$ cat config.mk
export PLATFORM = ihp-sg13g2
export DESIGN_NAME = deserializer_align
export DESIGN_NICKNAME = d
export VERILOG_FILES = /design/src/rtl/serdes_pkg.sv /design/src/rtl/comma_detect.sv /design/src/rtl/deserializer_align.sv
export SDC_FILE = /design/constraint.sdc
export NUM_CORES = 1
export LEC_CHECK = 0
export BUFFER_PORTS_ARGS = -buffer_cell sg13g2_buf_2
export CAP_MARGIN = 20
export CORE_MARGIN = 20
export CORE_UTILIZATION = 35
export CTS_CLUSTER_SIZE = 8
export DETAILED_ROUTE_END_ITERATION = 7
export SLEW_MARGIN = 20
export SYNTH_ARGS = -nofsm -noshare
export SYNTH_HDL_FRONTEND = slang
export SYNTH_SLANG_ARGS = --single-unit
$ cat constraint.sdc
create_clock -name clk -period 2.52 [get_ports clk]
set_input_delay 0.756 -clock clk [delete_from_list [all_inputs] [get_ports clk]]
set_output_delay 0.756 -clock clk [all_outputs]
set_load 0.01 [all_outputs]
$ cat src/rtl/serdes_pkg.sv
// Shared types and constants for the serdes receive/transmit blocks.
// Holds the alignment FSM states, the default comma and a width helper.
package serdes_pkg;

  typedef enum logic {
    HUNT   = 1'b0,
    LOCKED = 1'b1
  } state_e;

  localparam logic [7:0] COMMA_DEFAULT = 8'hBC;

  // Number of bits needed to count 0..n-1 (minimum 1).
  function automatic int clog2(input int unsigned n);
    int          r;
    int unsigned v;
    r = 0;
    v = 1;
    while (v < n) begin
      v = v << 1;
      r++;
    end
    if (r == 0) r = 1;
    return r;
  endfunction

endpackage

$ cat src/rtl/comma_detect.sv
// Combinational comma window: the last SYM serial bits including the bit
// currently on the line, and a flag when they form the K=1 comma symbol.
module comma_detect
  import serdes_pkg::*;
#(
  parameter int unsigned      WIDTH = 8,
  parameter logic [WIDTH-1:0] COMMA = WIDTH'(COMMA_DEFAULT)
) (
  input  logic [WIDTH-1:0] sr_i,
  input  logic             bit_i,
  output logic [WIDTH:0]   win_o,
  output logic             match_o
);

  assign win_o   = {sr_i, bit_i};
  assign match_o = (win_o == {1'b1, COMMA});

endmodule

$ cat src/rtl/deserializer_align.sv
// Serial-to-parallel converter with comma-based word alignment: hunts for
// the comma, tracks symbol boundaries while locked, drops lock on slips.
module deserializer_align
  import serdes_pkg::*;
#(
  parameter int unsigned      WIDTH        = 8,
  parameter logic [WIDTH-1:0] COMMA        = WIDTH'(COMMA_DEFAULT),
  parameter int unsigned      MISALIGN_MAX = 2
) (
  input  logic             clk,
  input  logic             reset_L,
  input  logic             data_in,
  output logic [WIDTH-1:0] data_out,
  output logic             k_out,
  output logic             valid_out,
  output logic             locked
);

  localparam int unsigned      SYM       = WIDTH + 1;
  localparam int               CNT_W     = clog2(SYM);
  localparam logic [CNT_W-1:0] LAST_BIT  = CNT_W'(SYM - 1);
  localparam int               MIS_W     = 4;
  localparam logic [MIS_W-1:0] MIS_LIMIT = MIS_W'(MISALIGN_MAX);

  if (MISALIGN_MAX == 0 || MISALIGN_MAX > 15) begin : g_bad_misalign_max
    $error("deserializer_align: MISALIGN_MAX must be in 1..15");
  end
  if (WIDTH < 2) begin : g_bad_width
    $error("deserializer_align: WIDTH must be at least 2");
  end

  state_e           state_q;
  logic [WIDTH-1:0] sr_q;
  logic [CNT_W-1:0] bit_cnt_q;
  logic [MIS_W-1:0] misalign_q;
  logic [WIDTH-1:0] data_q;
  logic             k_q;
  logic             valid_q;
  logic             locked_q;

  logic [WIDTH:0]   win;
  logic             match;
  logic             boundary;
  logic [MIS_W-1:0] misalign_inc;

  comma_detect #(
    .WIDTH (WIDTH),
    .COMMA (COMMA)
  ) u_comma_detect (
    .sr_i    (sr_q),
    .bit_i   (data_in),
    .win_o   (win),
    .match_o (match)
  );

  assign boundary     = (bit_cnt_q == LAST_BIT);
  assign misalign_inc = misalign_q + MIS_W'(1);

  // NOTE: sequential state uses non-blocking assignments only, so every
  // right-hand side below reads the value from before this clock edge.
  always_ff @(posedge clk or negedge reset_L) begin
    if (!reset_L) begin
      state_q    <= HUNT;
      sr_q       <= '0;
      bit_cnt_q  <= '0;
      misalign_q <= '0;
      data_q     <= '0;
      k_q        <= 1'b0;
      valid_q    <= 1'b0;
      locked_q   <= 1'b0;
    end else begin
      // The low WIDTH bits of the window are exactly the shifted register.
      sr_q    <= win[WIDTH-1:0];
      valid_q <= 1'b0;
      case (state_q)
        HUNT: begin
          if (match) begin
            state_q    <= LOCKED;
            bit_cnt_q  <= '0;
            misalign_q <= '0;
            valid_q    <= 1'b1;
            data_q     <= COMMA;
            k_q        <= 1'b1;
            locked_q   <= 1'b1;
          end
        end
        LOCKED: begin
          bit_cnt_q <= boundary ? '0 : bit_cnt_q + CNT_W'(1);
          if (boundary) begin
            valid_q <= 1'b1;
            data_q  <= win[WIDTH-1:0];
            k_q     <= win[WIDTH];
            if (match) misalign_q <= '0;
          end else if (match) begin
            // A comma off the boundary means the stream has slipped.
            if (misalign_inc == MIS_LIMIT) begin
              state_q    <= HUNT;
              locked_q   <= 1'b0;
              misalign_q <= '0;
              bit_cnt_q  <= '0;
            end else begin
              misalign_q <= misalign_inc;
            end
          end
        end
        default: begin
          state_q  <= HUNT;
          locked_q <= 1'b0;
        end
      endcase
    end
  end

  assign data_out  = data_q;
  assign k_out     = k_q;
  assign valid_out = valid_q;
  assign locked    = locked_q;

endmodule

==> impl_metrics.env, run 1 <==
export IMPL_ys_seq_area_share_pct=61.6
export IMPL_worstPathArrival_ns=1.44
export IMPL_finalPower_mw=1.19
export IMPL_worst_pin_slew_ns=0.388
export IMPL_drcViolationCount=0
export IMPL_layout_drive_gt1_share_pct=18.7
export IMPL_critical_path_class="in -> reg"
export IMPL_numCtsBuffers=5
export IMPL_gp_routability_congestion=0.470
export IMPL_dieHeight_um=120
export IMPL_core_area_um2=5990
export IMPL_required_ns=2.57
export IMPL_maxCapViolations=0
export IMPL_mostFrequentLayoutCell="dfrbpq_1"
export IMPL_drtIter0Drc=45
export IMPL_place_detailed_hpwl_um=2530
export IMPL_cts_clk_slew_worst_paths_ns=0.05
export IMPL_avgRoutedWirePerCell_um=23.7
export IMPL_synth_simple_gate_area_share_pct=18.0
export IMPL_drtAntennaViolNets=0
export IMPL_grt_max_degree=9
export IMPL_finalWorstSetupSlack_ns=1.13
export IMPL_dp_cells=134
export IMPL_slew_viol_final=0
export IMPL_setup_violations_final=0
export IMPL_io_buffer_count=13
export IMPL_max_freq_ghz=0.722
export IMPL_final_cell_area_um2=2410
export IMPL_slowest_delay_ns=0.26
export IMPL_p_leak_nw=232
export IMPL_start_util_pct=37.2
export IMPL_routed_wl_um=3290
export IMPL_avgSynthCellArea_um2=18.6
export IMPL_wl_metal2_um=1770
export IMPL_synth_comb_area_leader="simple AND/OR/NAND/NOR gates"
export IMPL_io_pins=14
export IMPL_status="complete, no violations"
export IMPL_grt_pass1_vias=944
export IMPL_grt_usage_pct=3.35
export IMPL_root_buffer="buf_4"
export IMPL_cp_end_kind="register"
export IMPL_clk_path_buf_depth=2
export IMPL_cp_start_kind="primary input"
export IMPL_area_growth_pct=8.14
export IMPL_slowest_stage="and4_1"
export IMPL_hold_ws_ns=0.223
export IMPL_viasPerCell=6.43
export IMPL_synth_compound_area_share_pct=11.2
export IMPL_num_fill_cells=379
export IMPL_final_cells=139
export IMPL_fp_dieW_um=120
export IMPL_cts_tree="done"
export IMPL_vdd_drop_max_mv=3.93
export IMPL_synth_xor_area_share_pct=1.30
export IMPL_dpl_instance_area_um2=2340
export IMPL_final_cell_mix="dfrbpq_1 (28), inv_1 (17), buf_2 (14)"
export IMPL_hp_class="reg -> reg"
export IMPL_cts_hold_repair_buffers=0
export IMPL_fin_nets=144
export IMPL_synthMuxAreaShare_pct=0.814
export IMPL_num_rows=20
export IMPL_grt_pass1_wl_um=5350
export IMPL_netlist_instances=120
export IMPL_htreeDepth=2
export IMPL_fin_tns_setup_ns=0
export IMPL_worstHoldEndpoint="sr_q[2]"
export IMPL_die_area_um2=14300
export IMPL_n_antenna_cell=0
export IMPL_wl_metal3_um=1500
export IMPL_rsz0062_at_grt="no"
export IMPL_post_place_ws_ns=0.932
export IMPL_finalHoldViolCount=0
export IMPL_yosys_warnings=1
export IMPL_critical_path_cell_chain="buf_2, inv_2, and4_1, a21oi_2, a22oi_1"
export IMPL_num_vias=894
export IMPL_crit_family="compound AO/OA/AOI/OAI gates"
export IMPL_reg2reg_depth=5
export IMPL_antenna_found_initial=0
export IMPL_r2r_start="bit_cnt_q[0]"
export IMPL_clk_latency_ns=0.19
export IMPL_hold_depth=0
export IMPL_synth_cell_types=28
export IMPL_r2r_end="data_out[5]"
export IMPL_hp_start="sr_q[1]"
export IMPL_fin_crit_ns=1.39
export IMPL_r2r_setup_slack_ns=1.34
export IMPL_cts_setup_buffers=0
export IMPL_dr_pass1_iters=4
export IMPL_p_per_area_nw_per_um2=492
export IMPL_skew_ns=0.00408
export IMPL_drv_fanout=0
export IMPL_cp_max_fo=8
export IMPL_syn_nets=123
export IMPL_maxSlewHeadroom_pct=84.5
export IMPL_synth_seq_cells=28
export IMPL_clkSinkCount=28
export IMPL_tap_cells=0
export IMPL_min_period_over_period_pct=55.0
export IMPL_finalCoreUtilization_pct=40.2
export IMPL_grt_ovfl_total=0
export IMPL_wl_metal4_um=23
export IMPL_syn_area_um2=2230
export IMPL_cp_buffers_inverters=2
export IMPL_cts_resized=0
-- kinds of logic (layout without fill, tap and decap cells) --
kind of cell	after synthesis	in the layout
compound gates	24	24
xor+xnor	2	2
buf+inv	23	42
flops	28	28
mux	1	1
simple gates	42	42
-- Yosys cell counts, drive strengths merged --
library cell	instances	area share, %
a21oi	4	1.9
nor2	5	1.6
nor2b	5	2.5
or2	1	0.41
a21o	1	0.57
and4	3	2.0
dfrbpq	28	62
and3	1	0.57
a221oi	2	1.3
o21ai	10	4.1
and2	2	0.81
nand3	9	3.7
a22oi	7	3.4
buf	3	1.8
mux2	1	0.81
inv	20	5.3
nor4	1	0.49
nand2	7	2.3
xor2	2	1.3
nor3	1	0.41
nand2b	2	0.81
nand4	5	2.4
-- cell type report --
| type | instances | area [um^2] | area share (%) |
|---|---|---|---|
| clock buffer | 5 | 72.6 | 3.01 |
| timing repair buffer | 17 | 149 | 6.17 |
| inverter | 20 | 118 | 4.89 |
| multi-input combinational | 69 | 699 | 29.0 |
| sequential | 28 | 1370 | 56.9 |
-- routing by layer --
| layer | track usage (%) | part of all wire (%) |
|---|---|---|
| Metal2 | 8.13 | 54 |
| Metal3 | 5.59 | 46 |
| Metal4 | 0 | 0.70 |
| Metal5 | 0 | 0 |
-- where the power goes --
| group | switching [mW] | internal (mW) | total, mW |
|---|---|---|---|
| clock | 0.0830 | 0.0733 | 0.156 |
| sequential | 0.0503 | 0.742 | 0.793 |
| combinational | 0.122 | 0.115 | 0.237 |
| total | 0.255 | 0.931 | 1.19 |
-- worst reg2reg max path: cells and delay by family (launching register included) --
family	cells	stage delay, ns
buf+inv	1	0.18
simple gates	2	0.38
compound gates	2	0.26
flops	1	0.23
-- worst max-delay path by stage --
stage / startpoint / endpoint / slack (ns) / cells after the start
after floorplan: data_in / bit_cnt_q[3] / 1.17 / 6
after global placement: data_in / bit_cnt_q[3] / 0.95 / 6
after detailed placement: data_in / bit_cnt_q[3] / 0.93 / 6
after CTS: data_in / data_out[5] / 1.14 / 5
after global routing: data_in / misalign_q[2] / 1.08 / 5
final: data_in / data_out[5] / 1.13 / 5
-- registers in the layout (all words and copies together) (netlist names) --
signal and count:
bit_cnt_q 4, data_out 8, k_out 1, locked 1
misalign_q 4, sr_q 8, state_q 1, valid_out 1
Power figures use the tool's default switching activity.
==> run 2, diff against run 1 <==
ABC_AREA = 1   (was not set)
clock period = 1.3 ns   (was 2.52 ns; I/O delays follow)
==> run 2 against run 1 <==
Compared with the run above:
- register-to-register slack got worse by 1.1 ns
- combinational power about the same
- non-clock buffer count is 3 higher
- cell count is 9.4% higher
- global-route usage up 0.19 points
- wire length increased by 0.43%
- clock power grew 100%
- flip-flop and latch count did not move
- total power up 62%
- critical path type is now reg -> reg
==> impl_metrics.env, run 2 <==
export IMPL_status="complete, no violations"
export IMPL_tap_cells=0
export IMPL_yosysTopAreaCellShare_pct=62.5
export IMPL_layout_drive_gt1_share_pct=21.7
export IMPL_worst_pin_slew_ns=0.234
export IMPL_cts_clk_slew_worst_paths_ns=0.05
export IMPL_numCtsBuffers=5
export IMPL_skew_ns=0.00340
export IMPL_finalWorstSetupSlack_ns=0.229
export IMPL_io_buffer_count=13
export IMPL_yosys_warnings=1
export IMPL_avgRoutedWirePerCell_um=21.8
export IMPL_clkSinkCount=28
export IMPL_netlist_instances=128
export IMPL_clk_latency_ns=0.20
export IMPL_combinationalPowerShare_pct=12.3
export IMPL_reg2reg_depth=9
export IMPL_avgSynthCellArea_um2=17.2
export IMPL_io_pins=14
export IMPL_antenna_found_initial=0
export IMPL_p_per_area_nw_per_um2=792
export IMPL_power_internal_mw=1.56
export IMPL_core_area_um2=5950
export IMPL_slew_viol_final=0
export IMPL_grt_ovfl_total=0
export IMPL_hold_depth=0
export IMPL_start_util_pct=36.9
export IMPL_num_vias=902
export IMPL_cp_end_kind="register"
export IMPL_required_ns=1.38
export IMPL_fp_dieW_um=119
export IMPL_synthTopCellsByArea="dfrbpq_1 (62%), inv_1 (6.4%), nand2_1 (4.3%)"
export IMPL_viasPerCell=5.93
export IMPL_drtIter0Drc=63
export IMPL_grt_max_degree=9
export IMPL_num_rows=20
export IMPL_clock_power_share_pct=16.4
export IMPL_synth_largest_area_cell="dfrbpq_1"
export IMPL_setup_violations_final=0
export IMPL_critical_path_class="reg -> reg"
export IMPL_switching_share_pct=18.6
export IMPL_slowest_stage="dfrbpq_1"
export IMPL_max_freq_ghz=0.934
export IMPL_min_period_over_period_pct=82.4
export IMPL_fin_tns_setup_ns=0
export IMPL_fin_nets=157
export IMPL_cp_max_fo=7
export IMPL_grt_pass1_vias=899
export IMPL_p_leak_nw=232
export IMPL_htreeDepth=2
export IMPL_share_seq_of_total_power_pct=71.3
export IMPL_place_detailed_hpwl_um=2530
export IMPL_area_growth_pct=10.5
export IMPL_synth_cell_types=18
export IMPL_mostFrequentLayoutCell="dfrbpq_1"
export IMPL_critical_path_cell_chain="nand2_2, nor2_2, nand3_1, buf_2, nand2_2, nand2_2, buf_2, nand2_1, o21ai_1"
export IMPL_synth_most_common_cell="dfrbpq_1"
export IMPL_drtAntennaViolNets=0
export IMPL_syn_nets=131
export IMPL_die_area_um2=14200
export IMPL_final_cell_mix="dfrbpq_1 (28), inv_1 (26), buf_2 (15)"
export IMPL_ys_flop_type="dfrbpq_1"
export IMPL_cts_hold_repair_buffers=0
export IMPL_drcViolationCount=0
export IMPL_clk_path_buf_depth=2
export IMPL_drv_fanout=0
export IMPL_crit_top_cell="nand2_2"
export IMPL_slowest_delay_ns=0.21
export IMPL_dr_pass1_iters=4
export IMPL_cp_start_kind="register"
export IMPL_maxSlewHeadroom_pct=90.7
export IMPL_synth_seq_cells=28
export IMPL_routed_wl_um=3310
export IMPL_hp_class="reg -> reg"
export IMPL_post_place_ws_ns=0.0401
export IMPL_finalPower_mw=1.92
export IMPL_syn_area_um2=2200
export IMPL_rsz0062_at_grt="no"
export IMPL_cts_resized=0
export IMPL_grt_usage_pct=3.54
export IMPL_worstPathArrival_ns=1.15
export IMPL_grt_pass1_wl_um=5390
export IMPL_maxCapViolations=0
export IMPL_vdd_drop_max_mv=4.33
export IMPL_root_buffer="buf_4"
export IMPL_n_antenna_cell=0
export IMPL_p_sw_mw=0.357
export IMPL_synthTopCellsByCount="dfrbpq_1 (28), inv_1 (26), nand2_1 (13), nor2_1 (11), o21ai_1 (10)"
export IMPL_gp_routability_congestion=0.456
export IMPL_cts_setup_buffers=0
export IMPL_fin_crit_ns=1.07
export IMPL_dieHeight_um=119
export IMPL_cts_tree="done"
export IMPL_finalHoldViolCount=0
export IMPL_ys_seq_area_share_pct=62.5
## run 2: changes by cell type in the layout (fill, tap and decap cells not counted), sizes merged, moves of 3 or more
cell,previous run,this run
nor2,5,17
nand2,7,18
inv,20,28
nand4,5,1
and4,3,0
buf,22,25
nor2b,5,2
## run 2: final cells by class
cell class	instances	area (um^2)
clock buffers	5	72.6
multi-input cells	71	650
inverters	28	160
flip-flops and latches	28	1370
fillers	371	3530
repair buffers	20	172
## run 2: power by group through the flow
stage	sequential (mW)	combinational, mW	clock (mW)
after floorplan	1.39	0.118	0
after global placement	1.38	0.237	0
after detailed placement	1.39	0.240	0
after CTS	1.37	0.242	0.327
after global routing	1.38	0.273	0.353
final	1.37	0.236	0.316
## run 2: through the flow
stage,cells,util (%),instance area (um^2),hold WS (ns)
2_1_floorplan,128,-,2200,0.193
3_3_place_gp,147,39.5,2350,0.196
3_5_place_dp,147,39.5,2350,0.199
4_1_cts,152,40.8,2430,0.218
5_1_grt,152,40.8,2430,0.217
6_report,152,40.8,2430,0.214
## run 2: logic make-up after synthesis
| logic type | synth area share, % |
|---|---|
| AOI/OAI and AO/OA | 9.25 |
| xor gates and xnor gates | 1.32 |
| buffers and inverters | 7.93 |
| DFF | 62.5 |
| and+or+nand+nor | 19.0 |
## run 2: critical path: cells and delay by family (launching register included)
family / cells / cell delay, ns
flip-flops: 1 / 0.21
buffers and inverters: 2 / 0.25
AO/OA/AOI/OAI: 1 / 0.05
AND/OR/NAND/NOR: 6 / 0.44
## run 2: routing by layer
metal / global-route usage (%) / vias to the layer above / wire, um
Metal4: 0 / 0 / 22
Metal5: 0 / - / 0
Metal1: - / 476 / -
Metal3: 4.98 / 10 / 1380
Metal2: 9.83 / 416 / 1900
## run 2: path summary, 6_finish.rpt
path / startpoint / endpoint / slack, ns
worst max-delay path: sr_q[3] / data_out[6] / 0.23
worst min-delay path: sr_q[2] / sr_q[3] / 0.21
worst max register to register: sr_q[3] / data_out[6] / 0.23
worst min register to register: sr_q[2] / sr_q[3] / 0.21
max in group asynchronous: reset_L / data_out[5] / 0.62
min in group asynchronous: reset_L / state_q / 0.38
